`src/rtl/rle_word_decoder.sv`:
```
// Word-level RLE decoder: a header beat carries a repeat count, the next beat is the
// payload, which is replayed that many times on the send stream with full backpressure.
module rle_word_decoder #(
    parameter int DATA_BITS = 512,
    parameter int ID_BITS   = 6,
    parameter int CNT_BITS  = 32
) (
    input  logic                   clk,
    input  logic                   rst,
    input  logic [DATA_BITS-1:0]   axis_host_recv_tdata,
    input  logic [DATA_BITS/8-1:0] axis_host_recv_tkeep,
    input  logic [ID_BITS-1:0]     axis_host_recv_tid,
    input  logic                   axis_host_recv_tlast,
    input  logic                   axis_host_recv_tvalid,
    output logic                   axis_host_recv_tready,
    output logic [DATA_BITS-1:0]   axis_host_send_tdata,
    output logic [DATA_BITS/8-1:0] axis_host_send_tkeep,
    output logic [ID_BITS-1:0]     axis_host_send_tid,
    output logic                   axis_host_send_tlast,
    output logic                   axis_host_send_tvalid,
    input  logic                   axis_host_send_tready,
    output logic                   busy,
    output logic [31:0]            tokens_done
);

    typedef enum logic [1:0] {S_HDR, S_PAY, S_EMIT} state_t;

    state_t              state, state_nxt;
    logic [CNT_BITS-1:0] cnt_q, rem_q;
    logic [ID_BITS-1:0]  tid_q;
    logic                last_flag, rdy_q;
    logic                recv_fire, send_fire, last_beat, token_end;

    assign recv_fire = axis_host_recv_tvalid && rdy_q;
    assign send_fire = axis_host_send_tvalid && axis_host_send_tready;
    assign last_beat = (rem_q == CNT_BITS'(1));

    assign axis_host_recv_tready = rdy_q;
    assign axis_host_send_tlast  = last_flag && last_beat;
    assign busy                  = (state != S_HDR);

    always_comb begin
        state_nxt = state;
        token_end = 1'b0;
        case (state)
            S_HDR:  if (recv_fire) state_nxt = S_PAY;
            S_PAY: begin
                if (recv_fire) begin
                    if (cnt_q == '0) begin
                        state_nxt = S_HDR;
                        token_end = 1'b1;
                    end else begin
                        state_nxt = S_EMIT;
                    end
                end
            end
            S_EMIT: begin
                if (send_fire && last_beat) begin
                    state_nxt = S_HDR;
                    token_end = 1'b1;
                end
            end
            default: state_nxt = S_HDR;
        endcase
    end

    always_ff @(posedge clk) begin
        if (rst) begin
            state                 <= S_HDR;
            rdy_q                 <= 1'b0;
            cnt_q                 <= '0;
            rem_q                 <= '0;
            tid_q                 <= '0;
            last_flag             <= 1'b0;
            axis_host_send_tvalid <= 1'b0;
            axis_host_send_tdata  <= '0;
            axis_host_send_tkeep  <= '0;
            axis_host_send_tid    <= '0;
            tokens_done           <= '0;
        end else begin
            state <= state_nxt;
            // ready is a pure function of the registered state, never of tvalid/tready
            rdy_q <= (state_nxt != S_EMIT);
            if (token_end)
                tokens_done <= tokens_done + 32'd1;
            case (state)
                S_HDR: begin
                    if (recv_fire) begin
                        cnt_q <= axis_host_recv_tdata[CNT_BITS-1:0];
                        tid_q <= axis_host_recv_tid;
                    end
                end
                S_PAY: begin
                    if (recv_fire && cnt_q != '0) begin
                        axis_host_send_tdata  <= axis_host_recv_tdata;
                        axis_host_send_tkeep  <= axis_host_recv_tkeep;
                        axis_host_send_tid    <= tid_q;
                        last_flag             <= axis_host_recv_tlast;
                        axis_host_send_tvalid <= 1'b1;
                        rem_q                 <= cnt_q;
                    end
                end
                S_EMIT: begin
                    if (send_fire) begin
                        rem_q <= rem_q - CNT_BITS'(1);
                        if (last_beat)
                            axis_host_send_tvalid <= 1'b0;
                    end
                end
                default: ;
            endcase
        end
    end

endmodule

```
`config.mk`:
```
export PLATFORM = asap7
export DESIGN_NAME = rle_word_decoder
export DESIGN_NICKNAME = d
export VERILOG_FILES = /design/src/rtl/rle_word_decoder.sv
export SDC_FILE = /design/constraint.sdc
export NUM_CORES = 1
export LEC_CHECK = 0
export ABC_AREA = 0
export BUFFER_PORTS_ARGS = -buffer_cell BUFx2_ASAP7_75t_R
export CORE_AREA = 1 1 40.6 40.8
export CORNER = WC
export DETAILED_ROUTE_END_ITERATION = 6
export DIE_AREA = 0 0 41.6 41.8
export PLACE_DENSITY = 0.59
export SYNTH_ARGS = -nofsm -noshare
export SYNTH_HDL_FRONTEND = slang
export SYNTH_SLANG_ARGS = --single-unit
```
`constraint.sdc`:
```
# times in ps, capacitances in fF
create_clock -name clk -period 830 [get_ports clk]
set_clock_uncertainty 5 [all_clocks]
set_input_delay 166 -clock clk [delete_from_list [all_inputs] [get_ports clk]]
set_output_delay 166 -clock clk [all_outputs]
set_load 3 [all_outputs]
```
* Word-level counts from Yosys, hierarchy flattened
Cells that the tools add are included.
** Word-level totals
- Word-level logic and storage cells :: 50
- Flip-flop bits (word level) :: 689
- Output and inout port bits :: 618
** Cells by class
- Mux-type cells :: 16
- Equal/unequal tests :: 7
- Add/subtract/negate cells :: 2
- Reductions and logical operators :: 14
** Operators by type and width (number)
- 32-bit two-way mux :: 2
- 32-bit case mux with 2 select lines :: 1
- 32-bit by 1-bit adder with 32-bit output (second input constant) :: 1
- 32-bit by 1-bit == test with 1-bit output (second input constant) :: 1
- 32-bit zero test :: 1
- 32-bit nonzero test :: 1
- 32-bit by 1-bit subtractor with 32-bit output (second input constant) :: 1
- 2-bit two-way mux :: 4
- 2-bit != test (second input constant) :: 4
- 1-bit two-way mux :: 6
- 2-bit case mux with 3 select lines :: 1
- 1-bit logical AND :: 5
- 1-bit case mux with 2 select lines :: 2
- 2-bit AND reduction :: 2
- 4-bit AND reduction :: 1
- 2-bit nonzero test :: 2
- 3-bit AND reduction :: 1
- 2-bit by 1-bit == test with 1-bit output (second input constant) :: 1
- 2-bit == test (second input constant) :: 1
- 2-bit zero test :: 1

* Depth between registers and ports, before layout
Gate-level depths: netlist of the first run.
- Depth after elaboration :: 5
- Gate-level depth with buffers :: 9
- Mapped depth without buffers :: 6

* Worst setup path after synthesis of the first run
Ideal clock, no wire load.
- Path type :: input -> register
- Start :: input port axis_host_recv_tvalid
- End :: register axis_host_send_tdata[418]
- Data arrival time :: 525.3 ps
- Cell stages on the path :: 8
- Buffers on the path :: 4
- Setup time :: 27.6 ps
- Slack :: 272.1 ps
- Required time :: 797.4 ps
- Cell sequence :: AND2x2 -> AND3x1 -> AND2x2 -> BUFx2 -> BUFx2 -> BUFx2 -> OA211x2 -> BUFx2
** On the way
- Word-level cells in the longest chain between the ends :: 3
** RTL lines
- start, declared :: line 14 : input logic axis_host_recv_tvalid,
- 1-bit logical AND :: line 34 : assign recv_fire = axis_host_recv_tvalid && rdy_q;
- 1-bit logical AND :: line 94 : if (recv_fire && cnt_q != '0) begin
- 2-bit AND reduction (no line)
- end signal, assigned :: line 95 : axis_host_send_tdata <= axis_host_recv_tdata;
- end, declared :: line 16 : output logic [DATA_BITS-1:0] axis_host_send_tdata,
No other way between the ends.
A chain may end at the register's enable or synchronous reset.

* Final worst setup path of the first run
- Start :: register rem_q[6]
- End :: output port axis_host_send_tlast
** On the way
- Word-level cells in the longest chain between the ends :: 2
** RTL lines
- start, declared :: line 29 : logic [CNT_BITS-1:0] cnt_q, rem_q;
- start signal, assigned :: line 100 : rem_q <= cnt_q;
- start signal, assigned :: line 105 : rem_q <= rem_q - CNT_BITS'(1);
- 32-bit by 1-bit == test with 1-bit output :: line 36 : assign last_beat = (rem_q == CNT_BITS'(1));
- 1-bit logical AND :: line 39 : assign axis_host_send_tlast = last_flag && last_beat;
- end, declared :: line 19 : output logic axis_host_send_tlast,
No other way between the ends.

==> results of run 1 <==
cell usage in the layout (no fill, tap or decap), types with 4 or more instances in the layout:
| cell type | Yosys | final |
|---|---|---|
| AOI221x1 | 4 | 4 |
| OAI21x1 | 19 | 19 |
| BUFx3 | 0 | 18 |
| AND2x2 | 17 | 17 |
| NOR2x1 | 28 | 28 |
| AO32x1 | 16 | 16 |
| AO21x1 | 46 | 45 |
| BUFx5 | 0 | 6 |
| DFFHQNx1 | 689 | 689 |
| OA31x2 | 4 | 4 |
| NAND2x1 | 71 | 71 |
| AND4x1 | 35 | 34 |
| OA21x2 | 22 | 22 |
| BUFx6f | 1 | 16 |
| INVx1 | 650 | 649 |
| OR5x1 | 7 | 7 |
| OR2x2 | 9 | 9 |
| BUFx16f | 0 | 38 |
| OR3x1 | 597 | 597 |
| AND3x1 | 34 | 34 |
| AOI21x1 | 18 | 18 |
| OA211x2 | 632 | 632 |
| BUFx2 | 944 | 1249 |
| BUFx8 | 0 | 5 |
| BUFx10 | 0 | 8 |
| INVx3 | 0 | 4 |
| AND5x1 | 13 | 13 |
| OR4x1 | 19 | 18 |
worst register-to-register path: stages (launching register included):
cell and delay, ps:
DFFHQNx1 104, AND4x1 64, AND2x2 34, AND4x2 65
BUFx6f 55, BUFx6f 120, OR3x1 156, OA211x2 46
where the power goes:
| part | leakage (uW) | total [uW] | switching (uW) | internal, uW |
|---|---|---|---|---|
| Combinational | 5.29 | 235 | 122 | 107 |
| Sequential | 1.76 | 840 | 11.8 | 826 |
| Clock | 0.386 | 636 | 294 | 342 |
| Total | 7.44 | 1710 | 428 | 1280 |
path summary, 6_finish.rpt:
path | slack [ps] | cells past startpoint | from | endpoint
min reg2reg | 88 | 1 | tokens_done[15] | tokens_done[15]
min | 65 | 2 | axis_host_recv_tid[0] | tid_q[0]
max reg2reg | 154 | 7 | cnt_q[0] | axis_host_send_tdata[288]
max | 119 | 5 | rem_q[6] | axis_host_send_tlast
cell type report:
cell class,count,share of cell area [%]
Sequential cell,689,38.7
Multi-Input combinational cell,1606,31.7
Timing Repair Buffer,1282,18.3
Inverter,650,5.49
Clock buffer,63,3.23
Tap cell,368,2.07
Clock inverter,13,0.475
routing by layer:
layer / up-vias / global-route usage, %
M7: - / 0
M6: 0 / 0
M5: 10 / 5.21
M4: 752 / 7.14
M3: 2744 / 18.6
M2: 18900 / 20.5
M1: 13100 / -
per-stage QoR:
| stage | hold slack [ps] | instance area [um2] | power, uW | utilization, % |
|---|---|---|---|---|
| CTS | 49.8 | 519 | 1720 | 33.1 |
| global placement | 85.0 | 500 | 1100 | 31.8 |
| global route | 47.3 | 519 | 1750 | 33.1 |
| floorplan | 81.3 | 463 | 1040 | - |
| finish | 65.3 | 519 | 1710 | 33.1 |
| detailed placement | 84.7 | 500 | 1100 | 31.8 |
sequential cells by signal, summed over array words and instances, names as in the netlist:
name and flops:
tid_q 6, rem_q 32, axis_host_recv_tready 1, axis_host_send_tdata 512
tokens_done 32, state 2, last_flag 1, axis_host_send_tvalid 1
axis_host_send_tkeep 64, cnt_q 32, axis_host_send_tid 6
cell families (layout without fill, tap and decap cells):
logic type      count (synthesis)  in the layout
compound gates                771            771
xor+xnor                        2              2
buf+inv                      1595           2008
flops                         689            689
simple gates                  833            833
==> flow_summary.ini, run 1 <==
[yosys]
synth-seq-cells = 689
synthTopCellsByCount = BUFx2, DFFHQNx1, INVx1, OA211x2, OR3x1
ys.warnings.count = 1
synth_top_area_share_pct = 43.4
yosys.area.top_type = DFFHQNx1
synth_compound_area_share_pct = 19.4
synth_comb_area_leader = buffers and inverters
synth_fa_ha_area_share_pct = 0
yosysUniqueCellTypes = 31
synth_area_um2 = 463
ys_seq_area_share_pct = 43.4
postSynthAreaPerCell_um2 = 0.119
synthXorXnorAreaFrac_pct = 0.0693
yosysMostFrequentCell = BUFx2
yosys_most_used_dff = DFFHQNx1
synthesis.nets = 4477
synthTopCellsByArea = DFFHQNx1, OA211x2, BUFx2
ys_async_sr_fraction_pct = 0
synthSimpleGateAreaFrac_pct = 16.1
synth_cells = 3890

[outcome]
outcome = complete, but fails checks
violations = slew limit

[critical_path]
crit_family = simple AND/OR/NAND/NOR gates
critPathLaunchType = flop
cp_max_fo = 9
arrival_ps = 540
crit_path_frequent_cell = AND4x1
slowest_delay_ps = 123
crit_slowest_cell = DFFHQNx1
crit_path_cell_trace = AND4x1 -> AND3x1 -> AND4x1 -> AND2x2 -> BUFx2
crit_buf_inv = 1
criticalPathCategory = reg2out
end_kind = output pin
crit_required_ps = 659

[clocking]
cts_resized = 0
clk_pin_slew_ps = 24
cts_buffers = 43
ctsHoldBuffers = 0
cts_root_buffer = BUFx8
cts_buffer_depth = 3
clk_latency_ps = 148
tritoncts = done
htreeDepth = 2
cts_sinks = 689
cts_setup_buffers = 0

[grt]
grt_pass1_vias = 31300
grt_max_degree = 107
grt_overflow = 0
grt.total_usage_pct = 10.3
grt_pass1_wl_um = 21600

[drt]
vias = 35500
drc_errors = 0
top_layer = M6
wl_m2_um = 5280
wl_m3_um = 6680
vias_per_cell = 7.61
wire_per_inst_um = 3.40
m4_length_um = 2530
drt_wl_total_um = 15900
drt_iter0_drc = 929
ant_nets = 0
dr.pass1.iters = 4

[final_layout]
drive_gt1_share_pct = 47.7
multi_input_area_um2 = 164
n_antenna_cell = 0
synthToLayoutAreaGrowth_pct = 12.2
fin_cells = 4671
regArea_um2 = 201
fin_nets = 4859
fillCellCount = 7533

[die]
fp.dieW_um = 41.6
fp-row-count = 147
core_mm2 = 0.00157
dieArea_mm2 = 0.00174
die-height_um = 41.8
ioPinCount = 1205
start_util_pct = 29.5

[placement]
gp_congestion = 0.609
port_buffers = 1204
dp_slack_ps = 189
dp_hpwl_um = 12400
place_inst = 4595

[hold_path]
min_path_type = in2reg

[timing]
drv_slew = 24
fmax_ghz = 1.41
relSlewSlack_pct = -3.50
hold_viol_final = 0
worst_slew_pin_slew_ps = 331
period_needed_ps = 711
setup_viol = 0
period_share_pct = 85.7
grt_setup_unrepaired = no
finalSetupTns_ps = 0
postLayoutSetupSlackWorst_ps = 119

[run]
drv_cap = 0

[power]
ir_worst_vdd_mv = 1.50
powerDensity_mw_per_mm2 = 3300
leakage_uw = 7.44
(Power assumes the default switching activity.)
==> run 2, diff against run 1 <==
--- a/config.mk
+++ b/config.mk
@@ -11,6 +11,7 @@
 export CORNER = WC
 export DETAILED_ROUTE_END_ITERATION = 6
 export DIE_AREA = 0 0 41.6 41.8
+export MAX_ROUTING_LAYER = M5
 export PLACE_DENSITY = 0.59
 export SYNTH_ARGS = -nofsm -noshare
 export SYNTH_HDL_FRONTEND = slang
==> run 2 against run 1 <==
  * The run now ends clean
  * Via count shrank 0.29%
  * Sequential share of layout area grew 0.074 points
  * Register-to-register slack gained 21 ps
  * Cell area shrank 0.19%
  * Highest routed layer is now M5
  * Sequential cell count is the same
  * Die area is the same
  * Total power shrank 0.34%
  * Combinational power is essentially flat
  * Critical path depth is the same
  * Fmax grew 0.65%
==> flow_summary.ini, run 2 (same netlist as run 1, synthesis figures left out) <==
[final_layout]
largest_register_ffs = 512
n_antenna_cell = 0
fillCellCount = 7513
fin_cells = 4665
largest_register = axis_host_send_tdata
mostFrequentLayoutCells = BUFx2, DFFHQNx1, INVx1, OA211x2, OR3x1
final_common_cell = BUFx2
multi_input_area_um2 = 164
regArea_um2 = 201
reg.largest.list = axis_host_send_tdata: 512 flops, axis_host_send_tkeep: 64 flops
synthToLayoutAreaGrowth_pct = 11.9
drive_gt1_share_pct = 47.7
fin_nets = 4854

[die]
ioPinCount = 1205
die-height_um = 41.8
fp.dieW_um = 41.6
fp-row-count = 147
dieArea_mm2 = 0.00174
core_mm2 = 0.00157
start_util_pct = 29.5

[clocking]
cts_resized = 0
ctsHoldBuffers = 0
htreeDepth = 2
cts_buffer_depth = 3
cts_sinks = 689
cts_buffers = 43
cts_setup_buffers = 0
clk_pin_slew_ps = 27
tritoncts = done
clk_latency_ps = 151
cts_root_buffer = BUFx8

[drt]
drc_errors = 0
drt_iter0_drc = 827
dr.pass1.iters = 4
wire_per_inst_um = 3.40
drt_wl_total_um = 15900
ant_nets = 0
vias = 35400
vias_per_cell = 7.60

[grt]
grt_max_degree = 100
m3_usage_pct = 18.5
grt_overflow = 0
grtUsagem2_pct = 21.4
grt_pass1_wl_um = 21600
grt_pass1_vias = 31200
grt_busiest_layer = M2
grt.total_usage_pct = 13.4
grtUsagem4_pct = 5.95

[power]
power.total_uw = 1710
leakage_uw = 7.43
ir_worst_vdd_mv = 1.60
powerDensity_mw_per_mm2 = 3290

[critical_path]
cp_max_fo = 9
critPathLaunchType = flop
crit_path_frequent_cell = AND4x1
slowest_delay_ps = 120
arrival_ps = 535
crit_path_cell_trace = AND4x1 -> AND3x1 -> AND4x1 -> AND2x2 -> BUFx2
end_kind = output pin
crit_slowest_cell = DFFHQNx1
crit_buf_inv = 1
crit_family = simple AND/OR/NAND/NOR gates
criticalPathCategory = reg2out
crit_required_ps = 659

[timing]
fmax_ghz = 1.42
postLayoutSetupSlackWorst_ps = 124
setup_viol = 0
drv_slew = 0
period_share_pct = 85.1
worst_slew_pin_slew_ps = 295
hold_ws_ps = 65.0
period_needed_ps = 706
hold_viol_final = 0
relSlewSlack_pct = 7.68
grt_setup_unrepaired = no
finalSetupTns_ps = 0

[placement]
port_buffers = 1204
gp_congestion = 0.701
place_inst = 4590
dp_hpwl_um = 12300
dp_slack_ps = 178

[run]
drv_cap = 0

[hold_path]
min_path_type = in2reg

[outcome]
outcome = completed
-- run 2: cell types whose count changed in the layout (fill, tap and decap cells not counted), sizes merged --
cell,delta
BUF,-7
CKINVDC,-2
INV,+3
-- run 2: area by class of cell --
class,count,share of cell area [%]
Tap cell,368,2.07
Timing Repair Buffer,1277,18.3
Clock inverter,14,0.400
Inverter,650,5.50
Multi-Input combinational cell,1606,31.7
Clock buffer,61,3.17
Sequential cell,689,38.8
-- run 2: report_power, final --
group          leakage (uW)  internal [uW]  switching, uW  total, uW
sequential             1.76            826           11.8        840
clock                 0.379            336            295        631
combinational          5.29            107            122        235
-- run 2: layer usage --
metal  wire (um)  up-vias
M7             0        -
M6             0        0
M5          1390        0
M4          2260      731
M3          6640     2736
M2          5560    18800
M1             -    13100
-- run 2: worst paths after layout --
| kind | from | end | slack, ps | cells past startpoint |
|---|---|---|---|---|
| max reg2reg | cnt_q[0] | axis_host_send_tdata[485] | 175 | 7 |
| min reg2reg | tokens_done[15] | tokens_done[15] | 85 | 1 |
| max | rem_q[6] | axis_host_send_tlast | 124 | 5 |
| min | axis_host_recv_tdata[0] | cnt_q[0] | 65 | 2 |
-- run 2: stage by stage --
stage	util (%)	area (um2)
floorplan	-	463
global placement	31.8	499
detailed placement	31.8	499
CTS	33.0	518
global route	33.0	518
finish	33.0	518
==> run 3, diff against run 2 <==
--- a/config.mk
+++ b/config.mk
@@ -9,6 +9,7 @@
 export BUFFER_PORTS_ARGS = -buffer_cell BUFx2_ASAP7_75t_R
 export CORE_AREA = 1 1 40.6 40.8
 export CORNER = WC
+export CTS_BUF_LIST = BUFx8_ASAP7_75t_R BUFx16f_ASAP7_75t_R
 export DETAILED_ROUTE_END_ITERATION = 6
 export DIE_AREA = 0 0 41.6 41.8
 export MAX_ROUTING_LAYER = M5
==> run 3 against run 2 <==
  * Global-route usage is essentially flat
  * Sequential share of layout area is 0.085 points higher
  * Utilization is 0.072 points lower
  * Final cell count unchanged
  * Sequential cell count stayed put
  * Critical endpoint unchanged
  * Worst setup slack worse by 1.7 ps
  * Count of clock-buffer cells in the layout is 11 lower
  * Register-to-register slack better by 2 ps
  * Non-clock buffer count is the same
  * Clock power down 4.8%
==> flow_summary.ini, run 3 (same netlist as run 1, synthesis figures left out) <==
[outcome]
outcome = completed

[clocking]
cts_buffer_depth = 3
htreeDepth = 2
cts_buffers = 43
tritoncts = done
clk_latency_ps = 151
clk_pin_slew_ps = 25
ctsHoldBuffers = 0
cts_setup_buffers = 0
cts_root_buffer = BUFx8
cts_sinks = 689
cts_resized = 0

[hold_path]
min_path_type = in2reg
holdCritStartpoint = axis_host_recv_tdata[16]
min_delay_path_depth = 2
hold_path_end = cnt_q[16]

[grt]
grt_pass1_wl_um = 21600
grt_max_degree = 100
grt_overflow = 0
grt_pass1_vias = 31200
grt.total_usage_pct = 13.4

[drt]
drt_wl_total_um = 15800
ant_nets = 0
drt_iter0_drc = 865
wire_per_inst_um = 3.40
vias = 35400
wl_m3_um = 6660
drc_errors = 0
dr.pass1.iters = 4
wl_m2_um = 5560
vias_per_cell = 7.58
m4_length_um = 2250

[placement]
gp_congestion = 0.701
dp_hpwl_um = 12300
port_buffers = 1204
dp_slack_ps = 178

[power]
leakage_uw = 7.41
ir_worst_vdd_mv = 1.38
powerDensity_mw_per_mm2 = 3240

[timing]
hold_viol_final = 0
finalSetupTns_ps = 0
worst_slew_pin_slew_ps = 287
period_share_pct = 85.3
fmax_ghz = 1.41
postLayoutSetupSlackWorst_ps = 122
setup_viol = 0
grt_setup_unrepaired = no
period_needed_ps = 708
relSlewSlack_pct = 10.3
drv_slew = 0

[critical_path]
crit_path_cell_trace = AND4x1 -> AND2x2 -> AND4x1 -> AND2x2 -> BUFx2
critPathLaunchType = flop
ff2ff_setup_slack_ps = 177
arrival_ps = 537
cp_max_fo = 8
r2r-start = cnt_q[0]
crit_buf_inv = 1
crit_slowest_cell = DFFHQNx1
r2r_end = axis_host_send_tdata[245]
end_kind = output pin
crit_family = simple AND/OR/NAND/NOR gates
criticalPathCategory = reg2out
crit_required_ps = 659
slowest_delay_ps = 106
worstRegToRegCells = 7

[die]
fp.dieW_um = 41.6
ioPinCount = 1205
fp-row-count = 147
start_util_pct = 29.5
core_mm2 = 0.00157
die-height_um = 41.8
dieArea_mm2 = 0.00174

[final_layout]
fillCellCount = 7513
largest_register = axis_host_send_tdata
reg.largest.list = axis_host_send_tdata: 512 flops, axis_host_send_tkeep: 64 flops
fin_nets = 4854
drive_gt1_share_pct = 47.5
synthToLayoutAreaGrowth_pct = 11.7
largest_register_ffs = 512
mostFrequentLayoutCells = BUFx2, DFFHQNx1, INVx1, OA211x2, OR3x1
final_common_cell = BUFx2
n_antenna_cell = 0

[run]
drv_cap = 0
run 3: per-layer routing:
layer / part of all wire (%) / vias to the layer above / global-route usage [%]
M7: 0 / - / -
M6: 0 / 0 / -
M5: 8.7 / 0 / 5.33
M4: 14 / 722 / 5.94
M3: 42 / 2686 / 18.6
M2: 35 / 18800 / 21.4
M1: - / 13100 / -
run 3: metrics by stage:
stage | std cells | power [uW] | hold slack (ps) | utilization (%) | cell area (um2)
2_1_floorplan | 3890 | 1040 | 81.3 | - | 463
3_3_place_gp | 4590 | 1100 | 84.3 | 31.8 | 499
3_5_place_dp | 4590 | 1100 | 84.7 | 31.8 | 499
4_1_cts | 4665 | 1680 | 49.1 | 32.9 | 517
5_1_grt | 4665 | 1720 | 50.0 | 32.9 | 517
6_report | 4665 | 1680 | 64.7 | 32.9 | 517
run 3: layout make-up:
cell class,instances,area (um2),area share [%]
Sequential cell,689,201,38.9
Multi-Input combinational cell,1606,164,31.8
Timing Repair Buffer,1277,94.9,18.4
Inverter,650,28.5,5.51
Clock buffer,50,14.7,2.85
Tap cell,368,10.7,2.08
Clock inverter,25,2.64,0.511
run 3: power by group:
part           internal, uW  switching [uW]  leakage, uW
combinational           107             122         5.29
sequential              826            11.8         1.76
clock                   306             295        0.352
run 3: worst max-delay path by stage:
stage                                      to  depth (start not counted)             startpoint  slack, ps
CTS                      axis_host_send_tlast                          5               rem_q[6]        111
floorplan           axis_host_send_tdata[418]                          8  axis_host_recv_tvalid        272
global placement     axis_host_send_tdata[12]                          7  axis_host_recv_tvalid        179
detailed placement   axis_host_send_tdata[16]                          7  axis_host_recv_tvalid        178
global route             axis_host_send_tlast                          5              rem_q[16]         93
finish                   axis_host_send_tlast                          5              rem_q[16]        122
